The PDK used here is IHP SG13G2 with a modified .lib file: the timing, capacitance and power values were changed, while the .lef, .gds and wire RC files are unchanged. All results below are for the modified .lib, and differ from what the original PDK gives.

### src/rtl/perf_pkg.sv
// perf_pkg: shared state encoding and widths for the perf_counters slice
package perf_pkg;
    localparam logic [1:0] S_IDLE    = 2'd0;
    localparam logic [1:0] S_RUN     = 2'd1;
    localparam logic [1:0] S_HALTED  = 2'd2;
    localparam int         CNT_W_DEF = 32;
    localparam int         OUT_W     = 32;
endpackage

### src/rtl/perf_counter_slice.sv
// perf_counter_slice: one event counter, wraps by default or saturates when PERF_SAT_EN is defined
module perf_counter_slice
    import perf_pkg::*;
#(
    parameter int CNT_W = CNT_W_DEF
) (
    input  logic             clk,
    input  logic             rst,
    input  logic             clr,
    input  logic             en,
    input  logic             inc,
    output logic [OUT_W-1:0] q
);
    logic [CNT_W-1:0] cnt;
    logic             bump;
`ifdef PERF_SAT_EN
    assign bump = en && inc && !(&cnt);
`else
    assign bump = en && inc;
`endif
    always_ff @(posedge clk) begin
        if (rst || clr) cnt <= '0;
        else if (bump) cnt <= cnt + CNT_W'(1);
    end
    assign q = OUT_W'(cnt);
endmodule

### src/rtl/perf_counters.sv
// perf_counters: run-time pipeline statistics for the display path; PERF_SAT_EN makes counters saturate
module perf_counters
    import perf_pkg::*;
#(
    parameter int CNT_W = CNT_W_DEF
) (
    input  logic             clk,
    input  logic             rst,
    input  logic             go,
    input  logic             halt,
    input  logic             clr,
    input  logic             br_uncond,
    input  logic             br_cond_taken,
    input  logic             bubble,
    input  logic             stall_lu,
    output logic [OUT_W-1:0] cycle_number,
    output logic [OUT_W-1:0] branch_un,
    output logic [OUT_W-1:0] branch_con,
    output logic [OUT_W-1:0] bubnum,
    output logic [OUT_W-1:0] loaduse,
    output logic             running
);
    logic [1:0]       state, state_nx;
    logic [4:0]       inc;
    logic [OUT_W-1:0] cnt [5];
    always_comb begin
        state_nx = (state == S_RUN || state == S_HALTED) ? state : S_IDLE;
        if (clr) state_nx = (state == S_RUN) ? S_RUN : S_IDLE;
        else if (state == S_IDLE && go) state_nx = S_RUN;
        else if (state == S_RUN && halt) state_nx = S_HALTED;
    end
    always_ff @(posedge clk) begin
        state <= rst ? S_IDLE : state_nx;
    end
    assign running = (state == S_RUN);
    assign inc = {stall_lu, bubble, br_cond_taken, br_uncond, 1'b1};
    for (genvar g = 0; g < 5; g++) begin : g_slice
        perf_counter_slice #(.CNT_W(CNT_W)) u_slice (
            .clk (clk),
            .rst (rst),
            .clr (clr),
            .en  (running),
            .inc (inc[g]),
            .q   (cnt[g])
        );
    end
    assign cycle_number = cnt[0];
    assign branch_un    = cnt[1];
    assign branch_con   = cnt[2];
    assign bubnum       = cnt[3];
    assign loaduse      = cnt[4];
endmodule

### config.mk
export PLATFORM = ihp-sg13g2
export DESIGN_NAME = perf_counters
export DESIGN_NICKNAME = d
export VERILOG_FILES = /design/src/rtl/perf_pkg.sv /design/src/rtl/perf_counter_slice.sv /design/src/rtl/perf_counters.sv
export SDC_FILE = /design/constraint.sdc
export NUM_CORES = 1
export LEC_CHECK = 0
export ABC_CLOCK_PERIOD_IN_PS = 2450
export BUFFER_PORTS_ARGS = -buffer_cell sg13g2_buf_4
export CORE_ASPECT_RATIO = 1.2
export CORE_MARGIN = 35
export CORE_UTILIZATION = 51
export DETAILED_ROUTE_END_ITERATION = 10
export LIB_FILES = /design/modified/sg13g2_stdcell_typ_1p20V_25C.lib
export PLACE_DENSITY = 0.76
export SLEW_MARGIN = 30
export SYNTH_ARGS = -nofsm -noshare
export SYNTH_HDL_FRONTEND = slang
export SYNTH_SLANG_ARGS = --single-unit
### constraint.sdc
create_clock -name clk -period 2.45 [get_ports clk]
set_input_delay 0.735 -clock clk [delete_from_list [all_inputs] [get_ports clk]]
set_output_delay 0.735 -clock clk [all_outputs]
set_load 0.02 [all_outputs]
### ihp-sg13g2_excerpts/config.mk
# Some lines of ihp-sg13g2/config.mk
# The design's config.mk overrides what is set with ?=.
export DONT_USE_CELLS += \
sg13g2_lgcp_1 \
sg13g2_sighold \
sg13g2_slgcp_1 \
sg13g2_dfrbp_2
export CORE_MARGIN ?= 17.5
export PLACE_DENSITY ?= 0.65
export MIN_ROUTING_LAYER    ?= Metal2
export MAX_ROUTING_LAYER    ?= Metal5
### ihp-sg13g2_excerpts/tech.lef
# Some lines of ihp-sg13g2/lef/sg13g2_tech.lef
LAYER Metal1
  TYPE ROUTING ;
  DIRECTION HORIZONTAL ;
  PITCH 0.42 ;
  WIDTH 0.16 ;
END Metal1
LAYER Metal2
  TYPE ROUTING ;
  DIRECTION VERTICAL ;
  PITCH 0.48 ;
  WIDTH 0.20 ;
END Metal2
LAYER Metal3
  TYPE ROUTING ;
  DIRECTION HORIZONTAL ;
  PITCH 0.42 ;
  WIDTH 0.20 ;
END Metal3
LAYER Metal4
  TYPE ROUTING ;
  DIRECTION VERTICAL ;
  PITCH 0.48 ;
  WIDTH 0.20 ;
END Metal4
LAYER Metal5
  TYPE ROUTING ;
  DIRECTION HORIZONTAL ;
  PITCH 0.42 ;
  WIDTH 0.20 ;
END Metal5
# Some lines of ihp-sg13g2/lef/sg13g2_stdcell.lef
SITE CoreSite
  CLASS CORE ;
  SIZE 0.48 BY 3.78 ;
END CoreSite
### ihp-sg13g2_excerpts/setRC.tcl
# Some lines of ihp-sg13g2/setRC.tcl
# kohm/um and pF/um, for estimates until the routed wires are extracted.
set_layer_rc -layer Metal2 -resistance 2.53519E-03 -capacitance 1.69121E-04
set_layer_rc -layer Metal3 -resistance 1.54329E-03 -capacitance 1.82832E-04
set_layer_rc -layer Metal4 -resistance 6.31424E-04 -capacitance 1.66454E-04
set_layer_rc -layer Metal5 -resistance 6.84051E-04 -capacitance 8.57431E-05
set_wire_rc -signal -resistance 2.07259E-03 -capacitance 1.73072E-04
set_wire_rc -clock -resistance 2.48603E-03 -capacitance 1.44812E-04
### ihp-sg13g2_excerpts/modified/cells.lib
/* modified .lib: these are not the original PDK's values */
/* An excerpt, not the whole library; the values are the modified ones that the flow read. Cells:
   for some kinds of gate, the type with the most instances after synthesis of the first run. It
   also covers part of the worst setup path after synthesis of the first run. Some of that path's
   arcs have their delay table, with only the index points near the path's slews and loads. Where
   several tables fit an arc's edges, the slowest sets its delay; tables that set no delay on this
   path are left out. The other tables are samples, cut to their first index points. Other cells,
   attributes and tables are omitted. */
/* /design/modified/sg13g2_stdcell_typ_1p20V_25C.lib (modified) */
library (sg13g2_stdcell_typ_1p20V_25C) {
  delay_model : table_lookup;
  capacitive_load_unit (1,pf);
  leakage_power_unit : "1pW";
  time_unit : "1ns";
  voltage_unit : "1V";
  input_threshold_pct_fall : 50;
  input_threshold_pct_rise : 50;
  nom_voltage : 1.2;
  output_threshold_pct_fall : 50;
  output_threshold_pct_rise : 50;
  slew_lower_threshold_pct_fall : 20;
  slew_lower_threshold_pct_rise : 20;
  slew_upper_threshold_pct_fall : 80;
  slew_upper_threshold_pct_rise : 80;
  power_lut_template (POWER_7x7ds1) {
    variable_1 : input_transition_time;
    variable_2 : total_output_net_capacitance;
  }
  lu_table_template (TIMING_DELAY_7x7ds1) {
    variable_1 : input_net_transition;
    variable_2 : total_output_net_capacitance;
  }
  power_lut_template (passive_POWER_7x1ds1) {
    variable_1 : input_transition_time;
  }
  cell (sg13g2_a21oi_1) {
    area : 9.072;
    cell_leakage_power : 108.753;
    pin (Y) {
      direction : "output";
      function : "!((A1*A2)+B1)";
      max_capacitance : 0.3;
      timing () {
        related_pin : "A1";
        timing_sense : negative_unate;
        timing_type : combinational;
        cell_rise (TIMING_DELAY_7x7ds1) {
          index_1 ("0.0186, 0.0966, 0.174");
          index_2 ("0.001, 0.0234");
          values ( \
            "0.0384664, 0.146536", \
            "0.0595712, 0.173153", \
            "0.071124, 0.195531" \
          );
        }
      }
    }
    pin (A1) {
      direction : "input";
      capacitance : 0.00331531;
      rise_capacitance : 0.00328451;
      fall_capacitance : 0.00334611;
    }
    pin (A2) {
      direction : "input";
      capacitance : 0.00335444;
      rise_capacitance : 0.0034054;
      fall_capacitance : 0.00330348;
    }
    pin (B1) {
      direction : "input";
      capacitance : 0.00316612;
      rise_capacitance : 0.00324368;
      fall_capacitance : 0.00308857;
    }
  }
  cell (sg13g2_and2_1) {
    area : 9.072;
    cell_leakage_power : 137.61;
    pin (X) {
      direction : "output";
      function : "(A*B)";
      max_capacitance : 0.3;
      timing () {
        related_pin : "A";
        timing_sense : positive_unate;
        timing_type : combinational;
        cell_rise (TIMING_DELAY_7x7ds1) {
          index_1 ("0.0186, 0.0966");
          index_2 ("0.001, 0.0234");
          values ( \
            "0.0358006, 0.0729443", \
            "0.0531831, 0.0908523" \
          );
        }
      }
    }
    pin (A) {
      direction : "input";
      capacitance : 0.00315277;
      rise_capacitance : 0.00315502;
      fall_capacitance : 0.00315052;
    }
    pin (B) {
      direction : "input";
      capacitance : 0.00314479;
      rise_capacitance : 0.00321098;
      fall_capacitance : 0.0030786;
    }
  }
  cell (sg13g2_buf_1) {
    area : 7.2576;
    cell_leakage_power : 99.2853;
    pin (X) {
      direction : "output";
      function : "A";
      max_capacitance : 0.3;
      timing () {
        related_pin : "A";
        timing_sense : positive_unate;
        timing_type : combinational;
        cell_fall (TIMING_DELAY_7x7ds1) {
          index_1 ("0.0186, 0.0966, 0.174");
          index_2 ("0.001, 0.0234");
          values ( \
            "0.0284571, 0.0582611", \
            "0.0461599, 0.0767534", \
            "0.0569273, 0.0882706" \
          );
        }
      }
    }
    pin (A) {
      direction : "input";
      capacitance : 0.00219549;
      rise_capacitance : 0.00222395;
      fall_capacitance : 0.00216703;
    }
  }
  cell (sg13g2_dfrbpq_1) {
    area : 48.9888;
    cell_leakage_power : 245.048;
    pin (Q) {
      direction : "output";
      function : "IQ";
      max_capacitance : 0.3;
      timing () {
        related_pin : "CLK";
        timing_sense : non_unate;
        timing_type : rising_edge;
        cell_rise (TIMING_DELAY_7x7ds1) {
          index_1 ("0.0186, 0.0966");
          index_2 ("0.001, 0.0234, 0.039");
          values ( \
            "0.0765929, 0.108562, 0.129787", \
            "0.0950027, 0.127254, 0.148536" \
          );
        }
      }
    }
    pin (CLK) {
      direction : "input";
      capacitance : 0.00276968;
      rise_capacitance : 0.00296935;
      fall_capacitance : 0.00253673;
      internal_power () {
        rise_power (passive_POWER_7x1ds1) {
          index_1 ("0.0186, 0.0966");
          values ( \
            "0.00762229, 0.00735574" \
          );
        }
      }
    }
    pin (D) {
      direction : "input";
      capacitance : 0.00141962;
      rise_capacitance : 0.00140953;
      fall_capacitance : 0.00142972;
    }
    pin (RESET_B) {
      direction : "input";
      capacitance : 0.00508666;
      rise_capacitance : 0.00509659;
      fall_capacitance : 0.00507838;
    }
    ff (IQ,IQN) {
      clear : "RESET_B'";
      clocked_on : "CLK";
      next_state : "D";
    }
  }
  cell (sg13g2_inv_1) {
    area : 5.4432;
    cell_leakage_power : 37.8019;
    pin (Y) {
      direction : "output";
      function : "!(A)";
      max_capacitance : 0.3;
      timing () {
        related_pin : "A";
        timing_sense : negative_unate;
        timing_type : combinational;
        cell_rise (TIMING_DELAY_7x7ds1) {
          index_1 ("0.0186, 0.0966, 0.174");
          index_2 ("0.001, 0.0234, 0.039");
          values ( \
            "0.0129558, 0.053485, 0.0807263", \
            "0.025095, 0.0802488, 0.108575", \
            "0.0311594, 0.101449, 0.133079" \
          );
        }
      }
    }
    pin (A) {
      direction : "input";
      capacitance : 0.00318287;
      rise_capacitance : 0.00324031;
      fall_capacitance : 0.00312544;
    }
  }
  cell (sg13g2_mux2_1) {
    area : 18.144;
    cell_leakage_power : 123.169;
    pin (X) {
      direction : "output";
      function : "(!S*A0)+(S*A1)";
      max_capacitance : 0.3;
      timing () {
        related_pin : "A0";
        timing_sense : positive_unate;
        timing_type : combinational;
        cell_rise (TIMING_DELAY_7x7ds1) {
          index_1 ("0.0186, 0.0966, 0.174");
          index_2 ("0.001, 0.0234");
          values ( \
            "0.0552114, 0.104564", \
            "0.0800298, 0.129615", \
            "0.0969185, 0.147128" \
          );
        }
      }
    }
    pin (A0) {
      direction : "input";
      capacitance : 0.00283616;
      rise_capacitance : 0.00287947;
      fall_capacitance : 0.00279284;
    }
    pin (A1) {
      direction : "input";
      capacitance : 0.0029423;
      rise_capacitance : 0.00298544;
      fall_capacitance : 0.00289917;
    }
    pin (S) {
      direction : "input";
      capacitance : 0.00515132;
      rise_capacitance : 0.00519852;
      fall_capacitance : 0.00510411;
    }
  }
  cell (sg13g2_nand3b_1) {
    area : 12.7008;
    pin (Y) {
      direction : "output";
      function : "!(!A_N*B*C)";
      max_capacitance : 0.3;
      timing () {
        related_pin : "C";
        timing_sense : negative_unate;
        timing_type : combinational;
        cell_fall (TIMING_DELAY_7x7ds1) {
          index_1 ("0.0186, 0.0966, 0.174");
          index_2 ("0.001, 0.0234, 0.039");
          values ( \
            "0.0331291, 0.107971, 0.159239", \
            "0.0468719, 0.124823, 0.176366", \
            "0.0560615, 0.139165, 0.19138" \
          );
        }
      }
    }
    pin (A_N) {
      direction : "input";
      capacitance : 0.00220033;
      rise_capacitance : 0.00222999;
      fall_capacitance : 0.00217066;
    }
    pin (B) {
      direction : "input";
      capacitance : 0.00294336;
      rise_capacitance : 0.003048;
      fall_capacitance : 0.00283871;
    }
    pin (C) {
      direction : "input";
      capacitance : 0.00295994;
      rise_capacitance : 0.00308004;
      fall_capacitance : 0.00283984;
    }
  }
  cell (sg13g2_nand4_1) {
    area : 10.8864;
    cell_leakage_power : 54.0274;
    pin (Y) {
      direction : "output";
      function : "!(A*B*C*D)";
      max_capacitance : 0.3;
    }
    pin (A) {
      direction : "input";
      capacitance : 0.00284232;
      rise_capacitance : 0.00287345;
      fall_capacitance : 0.00281118;
    }
    pin (B) {
      direction : "input";
      capacitance : 0.00298024;
      rise_capacitance : 0.00307591;
      fall_capacitance : 0.00288455;
    }
    pin (C) {
      direction : "input";
      capacitance : 0.00299878;
      rise_capacitance : 0.00310704;
      fall_capacitance : 0.00289052;
    }
    pin (D) {
      direction : "input";
      capacitance : 0.00296935;
      rise_capacitance : 0.00309006;
      fall_capacitance : 0.00284865;
    }
  }
  cell (sg13g2_nor2_1) {
    area : 7.2576;
    cell_leakage_power : 37.3156;
    pin (Y) {
      direction : "output";
      function : "!(A+B)";
      max_capacitance : 0.3;
      timing () {
        related_pin : "B";
        timing_sense : negative_unate;
        timing_type : combinational;
        cell_fall (TIMING_DELAY_7x7ds1) {
          index_1 ("0.0186, 0.0966");
          index_2 ("0.001, 0.0234");
          values ( \
            "0.0190867, 0.0641543", \
            "0.037581, 0.104209" \
          );
        }
      }
      internal_power () {
        related_pin : "B";
        rise_power (POWER_7x7ds1) {
          index_1 ("0.0186, 0.0966");
          index_2 ("0.001, 0.0234");
          values ( \
            "0.00223291, 0.00265055", \
            "0.00214952, 0.00239736" \
          );
        }
      }
    }
    pin (A) {
      direction : "input";
      capacitance : 0.00282783;
      rise_capacitance : 0.00280133;
      fall_capacitance : 0.00285434;
    }
    pin (B) {
      direction : "input";
      capacitance : 0.00271473;
      rise_capacitance : 0.00278328;
      fall_capacitance : 0.00264617;
    }
  }
  cell (sg13g2_nor4_1) {
    area : 10.8864;
    pin (Y) {
      direction : "output";
      function : "!(A+B+C+D)";
      max_capacitance : 0.3;
      timing () {
        related_pin : "A";
        timing_sense : negative_unate;
        timing_type : combinational;
        cell_rise (TIMING_DELAY_7x7ds1) {
          index_1 ("0.0186, 0.0966, 0.174");
          index_2 ("0.001, 0.0234, 0.039");
          values ( \
            "0.100807, 0.332864, 0.492394", \
            "0.12281, 0.355546, 0.515479", \
            "0.13747, 0.372344, 0.532595" \
          );
        }
      }
    }
    pin (A) {
      direction : "input";
      capacitance : 0.00277768;
      rise_capacitance : 0.00274573;
      fall_capacitance : 0.00280961;
    }
    pin (B) {
      direction : "input";
      capacitance : 0.00279279;
      rise_capacitance : 0.0027843;
      fall_capacitance : 0.00280127;
    }
    pin (C) {
      direction : "input";
      capacitance : 0.00276427;
      rise_capacitance : 0.00277714;
      fall_capacitance : 0.00275139;
    }
    pin (D) {
      direction : "input";
      capacitance : 0.00263431;
      rise_capacitance : 0.00271975;
      fall_capacitance : 0.00254888;
    }
  }
  cell (sg13g2_o21ai_1) {
    area : 9.072;
    cell_leakage_power : 64.5864;
    pin (Y) {
      direction : "output";
      function : "!((A1+A2)*B1)";
      max_capacitance : 0.3;
      timing () {
        related_pin : "A1";
        timing_sense : negative_unate;
        timing_type : combinational;
        cell_rise (TIMING_DELAY_7x7ds1) {
          index_1 ("0.0186, 0.0966, 0.174");
          index_2 ("0.001, 0.0234");
          values ( \
            "0.0380997, 0.127467", \
            "0.0543485, 0.145938", \
            "0.0649139, 0.161746" \
          );
        }
      }
    }
    pin (A1) {
      direction : "input";
      capacitance : 0.00310183;
      rise_capacitance : 0.00318705;
      fall_capacitance : 0.00301661;
    }
    pin (A2) {
      direction : "input";
      capacitance : 0.00307335;
      rise_capacitance : 0.00324534;
      fall_capacitance : 0.00290137;
    }
    pin (B1) {
      direction : "input";
      capacitance : 0.00295286;
      rise_capacitance : 0.00303565;
      fall_capacitance : 0.00287007;
    }
  }
  cell (sg13g2_or3_1) {
    area : 12.7008;
    cell_leakage_power : 95.0999;
    pin (X) {
      direction : "output";
      function : "(A+B+C)";
      max_capacitance : 0.3;
      timing () {
        related_pin : "B";
        timing_sense : positive_unate;
        timing_type : combinational;
        cell_fall (TIMING_DELAY_7x7ds1) {
          index_1 ("0.0186, 0.0966");
          index_2 ("0.001, 0.0234");
          values ( \
            "0.108891, 0.17263", \
            "0.132831, 0.196798" \
          );
        }
      }
    }
    pin (A) {
      direction : "input";
      capacitance : 0.00249046;
      rise_capacitance : 0.00250062;
      fall_capacitance : 0.00248031;
    }
    pin (B) {
      direction : "input";
      capacitance : 0.00242652;
      rise_capacitance : 0.0024618;
      fall_capacitance : 0.00239124;
    }
    pin (C) {
      direction : "input";
      capacitance : 0.00230696;
      rise_capacitance : 0.00239941;
      fall_capacitance : 0.00221451;
    }
  }
  cell (sg13g2_tiehi) {
    area : 7.2576;
    cell_leakage_power : 32.517;
    pin (L_HI) {
      direction : "output";
      function : "1";
    }
  }
  cell (sg13g2_xnor2_1) {
    area : 14.5152;
    pin (Y) {
      direction : "output";
      function : "!(A^B)";
      max_capacitance : 0.3;
      timing () {
        related_pin : "B";
        timing_sense : positive_unate;
        timing_type : combinational;
        when : "A";
        cell_rise (TIMING_DELAY_7x7ds1) {
          index_1 ("0.0966, 0.174");
          index_2 ("0.001, 0.0234");
          values ( \
            "0.0902979, 0.151796", \
            "0.109511, 0.171814" \
          );
        }
      }
    }
    pin (A) {
      direction : "input";
      capacitance : 0.0059591;
      rise_capacitance : 0.00599428;
      fall_capacitance : 0.00592392;
    }
    pin (B) {
      direction : "input";
      capacitance : 0.00539361;
      rise_capacitance : 0.00541619;
      fall_capacitance : 0.00537103;
    }
  }
  cell (sg13g2_xor2_1) {
    area : 14.5152;
    cell_leakage_power : 166.335;
    pin (X) {
      direction : "output";
      function : "(A^B)";
      max_capacitance : 0.3;
      internal_power () {
        related_pin : "B";
        rise_power (POWER_7x7ds1) {
          index_1 ("0.0186, 0.0966, 0.174");
          index_2 ("0.001, 0.0234, 0.039");
          values ( \
            "0.00482401, 0.00453976, 0.00439281", \
            "0.00435092, 0.00431324, 0.00421829", \
            "0.00424526, 0.00425964, 0.00418996" \
          );
        }
      }
    }
    pin (A) {
      direction : "input";
      capacitance : 0.00608999;
      rise_capacitance : 0.00616247;
      fall_capacitance : 0.00601749;
    }
    pin (B) {
      direction : "input";
      capacitance : 0.00544375;
      rise_capacitance : 0.00552978;
      fall_capacitance : 0.00535772;
    }
  }
}
Results with the modified .lib:
# Cells and area after synthesis of the first run, for the excerpt's cell types

Instances and area:

| library cell     | count | total area (sq um) |
|---|---|---|
| dfrbpq_1         | 162   | 7,936.2 |
| nor2_1           | 144   | 1,045.1 |
| xor2_1           | 74    | 1,074.1 |
| nand4_1          | 64    | 696.7 |
| xnor2_1          | 55    | 798.3 |
| buf_1            | 48    | 348.4 |
| inv_1            | 29    | 157.9 |
| a21oi_1          | 25    | 226.8 |
| o21ai_1          | 23    | 208.7 |
| and2_1           | 20    | 181.4 |
| nor4_1           | 19    | 206.8 |
| or3_1            | 17    | 215.9 |
| nand3b_1         | 5     | 63.5 |
| mux2_1           | 2     | 36.3 |
| tiehi            | 1     | 7.3 |
| other types (17) | 175   | 1,740.0 |
| total            | 863   | 14,943.4 |

# Cell delays on the worst setup path before layout of the first run

OpenSTA, ideal clock, no wires.

Path type: input-to-reg
Input arrival: 0.7350 ns

Arcs:

| library cell | pins   | edge in and out | input slew (ns) | load capacitance (pF) | cell delay (ns) |
|---|---|---|---|---|---|
| nand3b_1     | C -> Y | rise -> fall    | 0.0000          | 0.0022                | 0.0337 |
| buf_1        | A -> X | fall -> fall    | 0.0262          | 0.0210                | 0.0569 |
| or3_1        | B -> X | fall -> fall    | 0.0394          | 0.0084                | 0.1364 |
| nor4_1       | A -> Y | fall -> rise    | 0.0430          | 0.0054                | 0.1535 |
| xnor2_1      | B -> Y | rise -> rise    | 0.1355          | 0.0028                | 0.1049 |
| nor2_1       | B -> Y | rise -> fall    | 0.0656          | 0.0014                | 0.0313 |

Data arrival time: 1.2518 ns
Required time: 2.3920 ns
Path slack: 1.1402 ns

Results with the modified .lib:
==> flow_summary.yaml, run 1 <==
die:
  core_region_area_um2: 28300
  tapcells_inserted: 0
  die_height_um: 258
  dieArea_um2: 58300
  floorplan.initialDensity: 0.528
  top_level_ports: 170
  core_rows: 48
  dieWidth_um: 226
clock_tree:
  cts.root.buffer_cell: "sg13g2_buf_8"
  cts.repair_timing.setup_buffer_count: 0
  cts-buffers-inserted: 49
  cts_sinks: 162
  tritoncts: "built"
  worstSkewPairLatency_ns: 0.18
  postCtsResizedCells: 0
  cts.reportedPaths.clkPinSlew_ns: 0.01
  cts-htree-levels: 5
  max-clock-path-buffers: 3
  cts_hold_repair.buffers: 0
sta:
  min_period_over_period: 0.584
  fmax_mhz: 699
  fanout_violations: 1
  final-max-slew-violation-count: 0
  finalWorstSetupSlack_ns: 1.02
  post-route-min-period_ns: 1.43
  final.setup_skew_ns: 0.00589
  timing.slew.headroom: 0.845
  setup_repair_after_global_routing_missed_its_margin: "false"
  tightestPinTransition_ns: 0.388
  report.final.setup_viol: 0
  final-hold-violation-count: 0
  fin_tns_setup_ns: 0
setup_path:
  timing.critical_path.from_type: "input pin"
  cp_data_required_time_ns: 2.57
  critical_path_class: "input pin to flop"
  crit_fanout: 6
  worstSetupEndpointType: "flop"
  setup_slack_on_the_worst_flop_to_flop_path_ns: 1.43
  critical_path.max_stage_delay_ns: 0.37
  cp_data_arrival_time_ns: 1.55
  master_of_the_slowest_instance_on_the_critical_path: "sg13g2_nor4_1"
  sequence_of_cells_on_the_critical_path: "buf_4, nand3b_1, nor4_1, buf_1, nand2_1, xor2_1, nor2_1"
placement:
  globalplace.congestion: 0.538
  place_inst: 1184
  dp.final_hpwl_mm: 25.1
  preCtsSetupSlack_ns: 0.842
  port-buffer-count: 169
synth:
  yosys.cell_count.top_type: "sg13g2_dfrbpq_1"
  ys_seq_elements: 162
  synth.top_cell.area_share: 0.531
  post-synth-top-area-cell: "sg13g2_dfrbpq_1"
  synth_cells: 863
  syn-cell-area_um2: 14900
  synth_sequential_area_ratio: 0.531
  synth_common_cells: "162 x sg13g2_dfrbpq_1, 144 x sg13g2_nor2_1, 74 x sg13g2_xor2_1"
  synth.yosys.warnings: 1
  synthesis.area_per_instance_um2: 17.3
  yosys_most_used_dff: "sg13g2_dfrbpq_1"
  synth_top_cells_by_area: "sg13g2_dfrbpq_1 53%, sg13g2_xor2_1 7.2%, sg13g2_nor2_1 7.0%"
  synth.lib_cells_used.distinct: 32
layout:
  areaGrowthSynthToFinish_pct: 33.7
  layoutNonFillerInstCount: 1235
  diodes: 0
  layout-drive-gt1-share: 0.186
  seqCellArea_um2: 7940
  fin_nets: 1244
  multi_input_area_um2: 6410
  fill_cells: 1306
detailed_routing:
  postRouteAntennaNets: 0
  vias_per_cell: 5.38
  routed_wl_mm: 31.5
  detail_route.first_pass.iterations: 5
  drc: 0
  vias: 6645
  drt-initial-drc-count: 385
  wl_per_cell_um: 25.5
power:
  power.ir.vdd_worst_v: 0.00378
  static_power_due_to_leakage_nw: 409
  finalPower_mw: 5.35
  cellPowerDensity_nw_per_um2: 268
hold_path:
  min-delay-path-class: "flop to flop"
run_status:
  failed_checks: "fanout limit"
  run_status: "finished with violations"
global_route:
  overflow: 0
  grt_pass1_vias: 6714
  antenna_found_initial: 0
  grt_util_all_layers: 0.0709
  grt_first_pass_wirelength_mm: 47.6
  grt_max_degree: 17
job:
  maxCapViolCount: 0
==> final cells by class <==
class | count | share of cell area
tie | 162 | 0.0588
sequential | 162 | 0.397
inverter | 29 | 0.00790
multi-input combinational | 616 | 0.321
timing repair buffer | 215 | 0.139
clock buffer | 49 | 0.0753
clock inverter | 2 | 0.000545
==> through the flow <==
step                utilization  area, um2  hold slack (ns)
floorplan                     -      16100            0.131
global placement          0.652      18500            0.144
detailed placement        0.652      18500            0.142
CTS                       0.706      20000            0.144
global route              0.706      20000            0.155
finish                    0.706      20000            0.146
==> path summary, 6_finish.rpt <==
path	from	endpoint	depth (start not counted)
setup / recovery	br_cond_taken	g_slice[2].u_slice.q[11]	7
hold / removal	state[1]	state[0]	1
setup reg to reg	state[0]	g_slice[3].u_slice.q[29]	7
hold reg to reg	state[1]	state[0]	1
==> routing by layer <==
layer	wire, um	global-route usage	vias up
Metal5	3	0	-
Metal4	930	0.00311	2
Metal3	13400	0.108	127
Metal2	17200	0.180	2888
Metal1	-	-	3628
==> flip-flops by register name (all words and copies together), names as in the netlist <==
| name | flops |
|---|---|
| g_slice.u_slice.q | 160 |
| state | 2 |
==> kinds of logic (layout without fill, tap and decap cells) <==
| family | Yosys count | after routing | share of synthesized area |
|---|---|---|---|
| xor gates and xnor gates | 129 | 129 | 0.125 |
| other | 1 | 162 | 0.000486 |
| muxes | 2 | 2 | 0.00243 |
| DFF | 162 | 162 | 0.531 |
| and+or+nand+nor | 432 | 432 | 0.268 |
| buffers and inverters | 84 | 295 | 0.0395 |
| AOI/OAI and AO/OA | 53 | 53 | 0.0335 |
==> critical path, delay by kind of cell <==
kind	cells	cell delay (ns)
XOR/XNOR	1	0.08
buffers and inverters	2	0.15
AND/OR/NAND/NOR	4	0.58
==> where the power goes <==
part / internal, mW / switching (mW)
Sequential: 2.49 / 0.00292
Combinational: 0.0208 / 0.0738
Clock: 1.91 / 0.851
Total: 4.42 / 0.928
==> layout by cell type (no fill, tap or decap), types with 2 or more instances in the layout <==
| cell | instances |
|---|---|
| sg13g2_nand3_1 | 49 |
| sg13g2_nand3b_1 | 5 |
| sg13g2_a21oi_1 | 25 |
| sg13g2_and3_1 | 10 |
| sg13g2_inv_1 | 31 |
| sg13g2_mux2_1 | 2 |
| sg13g2_nor3_2 | 4 |
| sg13g2_nor4_1 | 19 |
| sg13g2_buf_16 | 16 |
| sg13g2_nand4_1 | 64 |
| sg13g2_buf_4 | 169 |
| sg13g2_or4_1 | 3 |
| sg13g2_nor4_2 | 6 |
| sg13g2_and2_1 | 20 |
| sg13g2_xor2_1 | 74 |
| sg13g2_nor2_1 | 144 |
| sg13g2_xnor2_1 | 55 |
| sg13g2_o21ai_1 | 23 |
| sg13g2_or2_1 | 8 |
| sg13g2_nand2b_1 | 4 |
| sg13g2_buf_1 | 46 |
| sg13g2_dfrbpq_1 | 162 |
| sg13g2_tiehi | 162 |
| sg13g2_or3_1 | 17 |
| sg13g2_and4_1 | 8 |
| sg13g2_nand2_1 | 50 |
| sg13g2_nor3_1 | 19 |
| sg13g2_buf_8 | 33 |
| sg13g2_a21o_1 | 4 |
(Power assumes the default switching activity.)
==> run 2: changes to the inputs <==
- ABC_CLOCK_PERIOD_IN_PS: 2450 -> 1400
- clock period: 2.45 -> 1.4 ns (I/O delays scaled with it)
Results with the modified .lib:
==> flow_summary.yaml, run 2 (synthesized netlist as in run 1, its figures left out) <==
clock_tree:
  cts-htree-levels: 5
  cts.repair_timing.setup_buffer_count: 0
  worstSkewPairLatency_ns: 0.18
  cts.root.buffer_cell: "sg13g2_buf_8"
  postCtsResizedCells: 0
  cts_hold_repair.buffers: 0
  cts_sinks: 162
  max-clock-path-buffers: 3
  cts.reportedPaths.clkPinSlew_ns: 0.01
  tritoncts: "built"
  cts-buffers-inserted: 49
sta:
  min_period_over_period: 0.714
  final-hold-violation-count: 0
  final.setup_skew_ns: 0.00517
  setup_repair_after_global_routing_missed_its_margin: "false"
  post-route-min-period_ns: 1.00
  worst_hold_slack_ns: 0.146
  final-max-slew-violation-count: 0
  report.final.setup_viol: 0
  fmax_mhz: 1000
  fin_tns_setup_ns: 0
  tightestPinTransition_ns: 0.264
  timing.slew.headroom: 0.895
  fanout_violations: 1
power:
  power.ir.vdd_worst_v: 0.00565
  cellPowerDensity_nw_per_um2: 466
  finalPower_mw: 9.35
  static_power_due_to_leakage_nw: 408
die:
  dieWidth_um: 226
  tapcells_inserted: 0
  core_rows: 48
  floorplan.initialDensity: 0.528
  die_height_um: 258
  dieArea_um2: 58300
  top_level_ports: 170
  core_region_area_um2: 28300
placement:
  dp.final_hpwl_mm: 25.4
  port-buffer-count: 169
  placed_area_um2: 18600
  globalplace.congestion: 0.541
global_route:
  grt_util_all_layers: 0.0722
  gr-usage-metal4: 0
  top_usage_layer: "Metal2"
  global_route.usage.metal2: 0.187
  grt_pass1_vias: 6689
  antenna_found_initial: 0
  overflow: 0
  grt_max_degree: 17
  fraction_of_metal3_tracks_used_by_global_routing: 0.110
  grt_first_pass_wirelength_mm: 48.2
detailed_routing:
  drt-initial-drc-count: 365
  detail_route.first_pass.iterations: 4
  wl_per_cell_um: 25.5
  postRouteAntennaNets: 0
  drc: 0
  vias: 6723
  routed_wl_mm: 31.8
  vias_per_cell: 5.39
setup_path:
  crit_fanout: 7
  setup_slack_on_the_worst_flop_to_flop_path_ns: 0.40
  timing.critical_path.from_type: "flop"
  cp_data_arrival_time_ns: 1.12
  startpoint: "g_slice[2].u_slice.q[15]"
  critical_path_class: "flop to flop"
  cp_data_required_time_ns: 1.52
  worstSetupEndpointType: "flop"
  launch_point_of_the_worst_reg_to_reg_path: "g_slice[2].u_slice.q[15]"
run_status:
  run_status: "finished with violations"
  failed_checks: "fanout limit"
layout:
  fin_nets: 1257
  layout-drive-gt1-share: 0.184
  diodes: 0
  post-route-util: 0.709
  largest_register_ff_count: 160
  most_frequent_cells_in_the_layout: "169 x sg13g2_buf_4, 162 x sg13g2_dfrbpq_1, 162 x sg13g2_tiehi"
  layout.cell_area.non_filler_um2: 20100
  areaGrowthSynthToFinish_pct: 34.3
  mostFrequentLayoutCell: "sg13g2_buf_4"
job:
  maxCapViolCount: 0
hold_path:
  hp-start: "state[1]"
  min-delay-path-class: "flop to flop"
==> run 2: cell types whose count changed in the layout (fill, tap and decap cells not counted) <==
cell	previous run	this run
sg13g2_buf_1	46	59
==> run 2: area by class of cell <==
cell class / count / area, um2
inverter: 29 / 158
tie: 162 / 1180
multi-input combinational: 616 / 6410
fill: 1301 / 8230
sequential: 162 / 7940
clock buffer: 49 / 1500
timing repair buffer: 228 / 2880
clock inverter: 2 / 10.9
==> run 2: path summary, 6_finish.rpt <==
| kind | cells after the start | to |
|---|---|---|
| min | 1 | state[0] |
| min reg2reg | 1 | state[0] |
| max reg2reg | 6 | g_slice[2].u_slice.q[26] |
| max | 6 | g_slice[2].u_slice.q[26] |
==> run 2: routing by layer <==
metal   wire length [um]  share of wire
Metal2             17700           0.55
Metal3             13500           0.42
Metal4               695          0.022
Metal5                 4        0.00013
==> run 2: power by group <==
group	internal, mW	switching, mW
Clock	3.35	1.48
Sequential	4.35	0.00500
Combinational	0.0375	0.129
==> run 2: critical path, stage by stage (launching register included) <==
cell	delay [ns]
sg13g2_dfrbpq_1	0.11
sg13g2_nand4_1	0.17
sg13g2_nor4_2	0.25
sg13g2_nand4_1	0.12
sg13g2_buf_1	0.08
sg13g2_or3_1	0.12
sg13g2_a21oi_1	0.08
==> run 2: per-stage QoR <==
step,std cells,worst slack [ns]
floorplan,1024,0.405
finish,1248,0.400
global route,1248,0.310
CTS,1248,0.381
detailed placement,1197,0.235
global placement,1197,0.253
==> run 3: changes to the inputs <==
- ABC_CLOCK_PERIOD_IN_PS: 1400 -> 850
- PLACE_DENSITY: 0.76 -> 0.79
- clock period: 1.4 -> 0.85 ns (I/O delays scaled with it)
Results with the modified .lib:
==> flow_summary.yaml, run 3 (synthesized netlist as in run 1, its figures left out) <==
run_status:
  run_status: "finished with violations"
  failed_checks: "fanout limit"
setup_path:
  crit_fanout: 8
  setup_slack_on_the_worst_flop_to_flop_path_ns: 0.04
  cp_data_required_time_ns: 0.97
  worstSetupEndpointType: "flop"
  worst_r2r_endpoint: "g_slice[0].u_slice.q[19]"
  critical_path_class: "flop to flop"
  r2r_cells: 6
  cp_data_arrival_time_ns: 0.94
  timing.critical_path.from_type: "flop"
  launch_point_of_the_worst_reg_to_reg_path: "g_slice[0].u_slice.q[9]"
hold_path:
  holdPathEnd: "g_slice[3].u_slice.q[28]"
  min-delay-path-class: "flop to flop"
  hold_path_depth: 2
  hp-start: "g_slice[3].u_slice.q[28]"
clock_tree:
  cts-buffers-inserted: 49
  tritoncts: "built"
  max-clock-path-buffers: 3
  worstSkewPairLatency_ns: 0.18
  cts.reportedPaths.clkPinSlew_ns: 0.01
  cts_sinks: 162
  cts_hold_repair.buffers: 0
  cts-htree-levels: 5
  cts.root.buffer_cell: "sg13g2_buf_8"
detailed_routing:
  postRouteAntennaNets: 0
  vias_per_cell: 5.26
  detail_route.first_pass.iterations: 4
  vias: 6867
  routed_wl_mm: 32.8
  drc: 0
  wl_per_cell_um: 25.2
  drt-initial-drc-count: 461
power:
  clkPwrFrac: 0.516
  static_power_due_to_leakage_nw: 392
  sequentialPowerShare: 0.464
  power.ir.vdd_worst_v: 0.0212
  switching_share: 0.175
  cellPowerDensity_nw_per_um2: 747
  switching_power_mw: 2.71
  finalPower_mw: 15.5
  comb_power_share: 0.020
  cellInternalPower_mw: 12.8
die:
  dieWidth_um: 226
  dieArea_um2: 58300
  die_height_um: 258
  floorplan.initialDensity: 0.528
  top_level_ports: 170
  core_region_area_um2: 28300
  core_rows: 48
  tapcells_inserted: 0
placement:
  preCtsSetupSlack_ns: -0.0706
  port-buffer-count: 169
  placed_area_um2: 19100
  dp.final_hpwl_mm: 26.2
  globalplace.congestion: 0.536
sta:
  finalWorstSetupSlack_ns: 0.0382
  final-max-slew-violation-count: 0
  fmax_mhz: 1230
  timing.slew.headroom: 0.923
  report.final.setup_viol: 0
  tightestPinTransition_ns: 0.193
  final-hold-violation-count: 0
  min_period_over_period: 0.955
  post-route-min-period_ns: 0.812
  fanout_violations: 1
  fin_tns_setup_ns: 0
  final.setup_skew_ns: 0.00425
  setup_repair_after_global_routing_missed_its_margin: "true"
global_route:
  grt_pass1_vias: 7024
  antenna_found_initial: 0
  grt_util_all_layers: 0.0744
  grt_max_degree: 17
  overflow: 0
  grt_first_pass_wirelength_mm: 50.0
job:
  maxCapViolCount: 0
layout:
  layout-drive-gt1-share: 0.207
  largest_register_ff_count: 160
  post-route-util: 0.731
  mostFrequentLayoutCell: "sg13g2_buf_4"
  areaGrowthSynthToFinish_pct: 38.5
  multi_input_area_um2: 6490
  fill_cells: 1285
  most_frequent_cells_in_the_layout: "176 x sg13g2_buf_4, 162 x sg13g2_dfrbpq_1, 162 x sg13g2_tiehi"
  diodes: 0
  layout.cell_area.non_filler_um2: 20700
  seqCellArea_um2: 7940
  fin_nets: 1314
[run 3: changes by cell type in the layout (fill, tap and decap cells not counted), sizes merged]
cell / before / now
buf: 277 / 334
[run 3: power by group through the flow]
stage          logic, mW  clock network (mW)  registers (mW)
2_1_floorplan      0.170                   0            7.20
3_3_place_gp       0.291                   0            7.20
3_5_place_dp       0.295                   0            7.20
4_1_cts            0.296                8.07            7.17
5_1_grt            0.351                8.43            7.17
6_report           0.309                7.99            7.17
[run 3: what timing repair did]
action	4_1_cts	5_1_grt
hold endpoints to repair	0	0
endpoints found under the setup margin	0	25
setup buffers	0	5
resized for setup	0	9
[run 3: final cells by class]
class                           count  area share
Clock buffer                       49      0.0727
Clock inverter                      2    0.000526
Inverter                           29     0.00763
Multi-Input combinational cell    616       0.314
Sequential cell                   162       0.384
Tie cell                          162      0.0568
Timing Repair Buffer              285       0.165
[run 3: per-layer routing]
metal   global-route usage  wire length [um]  vias up  share of wire
Metal5                   0                17        -        0.00052
Metal4            0.000444               708        2          0.022
Metal3               0.110             13500       96           0.41
Metal2               0.197             18600     2986           0.57
Metal1                   -                 -     3783              -
[run 3: worst max-delay path by stage]
stage | end | from | slack (ns) | cells after the start
finish | g_slice[0].u_slice.q[19] | g_slice[0].u_slice.q[9] | 0.04 | 6
global placement | g_slice[2].u_slice.q[14] | br_cond_taken | -0.02 | 6
detailed placement | g_slice[2].u_slice.q[16] | br_cond_taken | -0.07 | 6
global route | g_slice[0].u_slice.q[20] | g_slice[0].u_slice.q[9] | -0.009 | 6
CTS | g_slice[3].u_slice.q[23] | state[1] | 0.02 | 9
floorplan | g_slice[2].u_slice.q[14] | br_cond_taken | 0.02 | 6
[run 3: worst max-delay path, cell delays in order (launching register included)]
cell	delay, ns
sg13g2_dfrbpq_1	0.09
sg13g2_nand4_1	0.10
sg13g2_or4_1	0.23
sg13g2_buf_4	0.07
sg13g2_nor4_1	0.12
sg13g2_xnor2_1	0.11
sg13g2_nor2_1	0.04
[run 3: per-stage QoR]
step                      hold WS [ns]  instances
after floorplan                  0.131       1024
after global placement           0.156       1249
after detailed placement         0.156       1249
after CTS                        0.150       1300
after global routing             0.147       1305
final                            0.160       1305
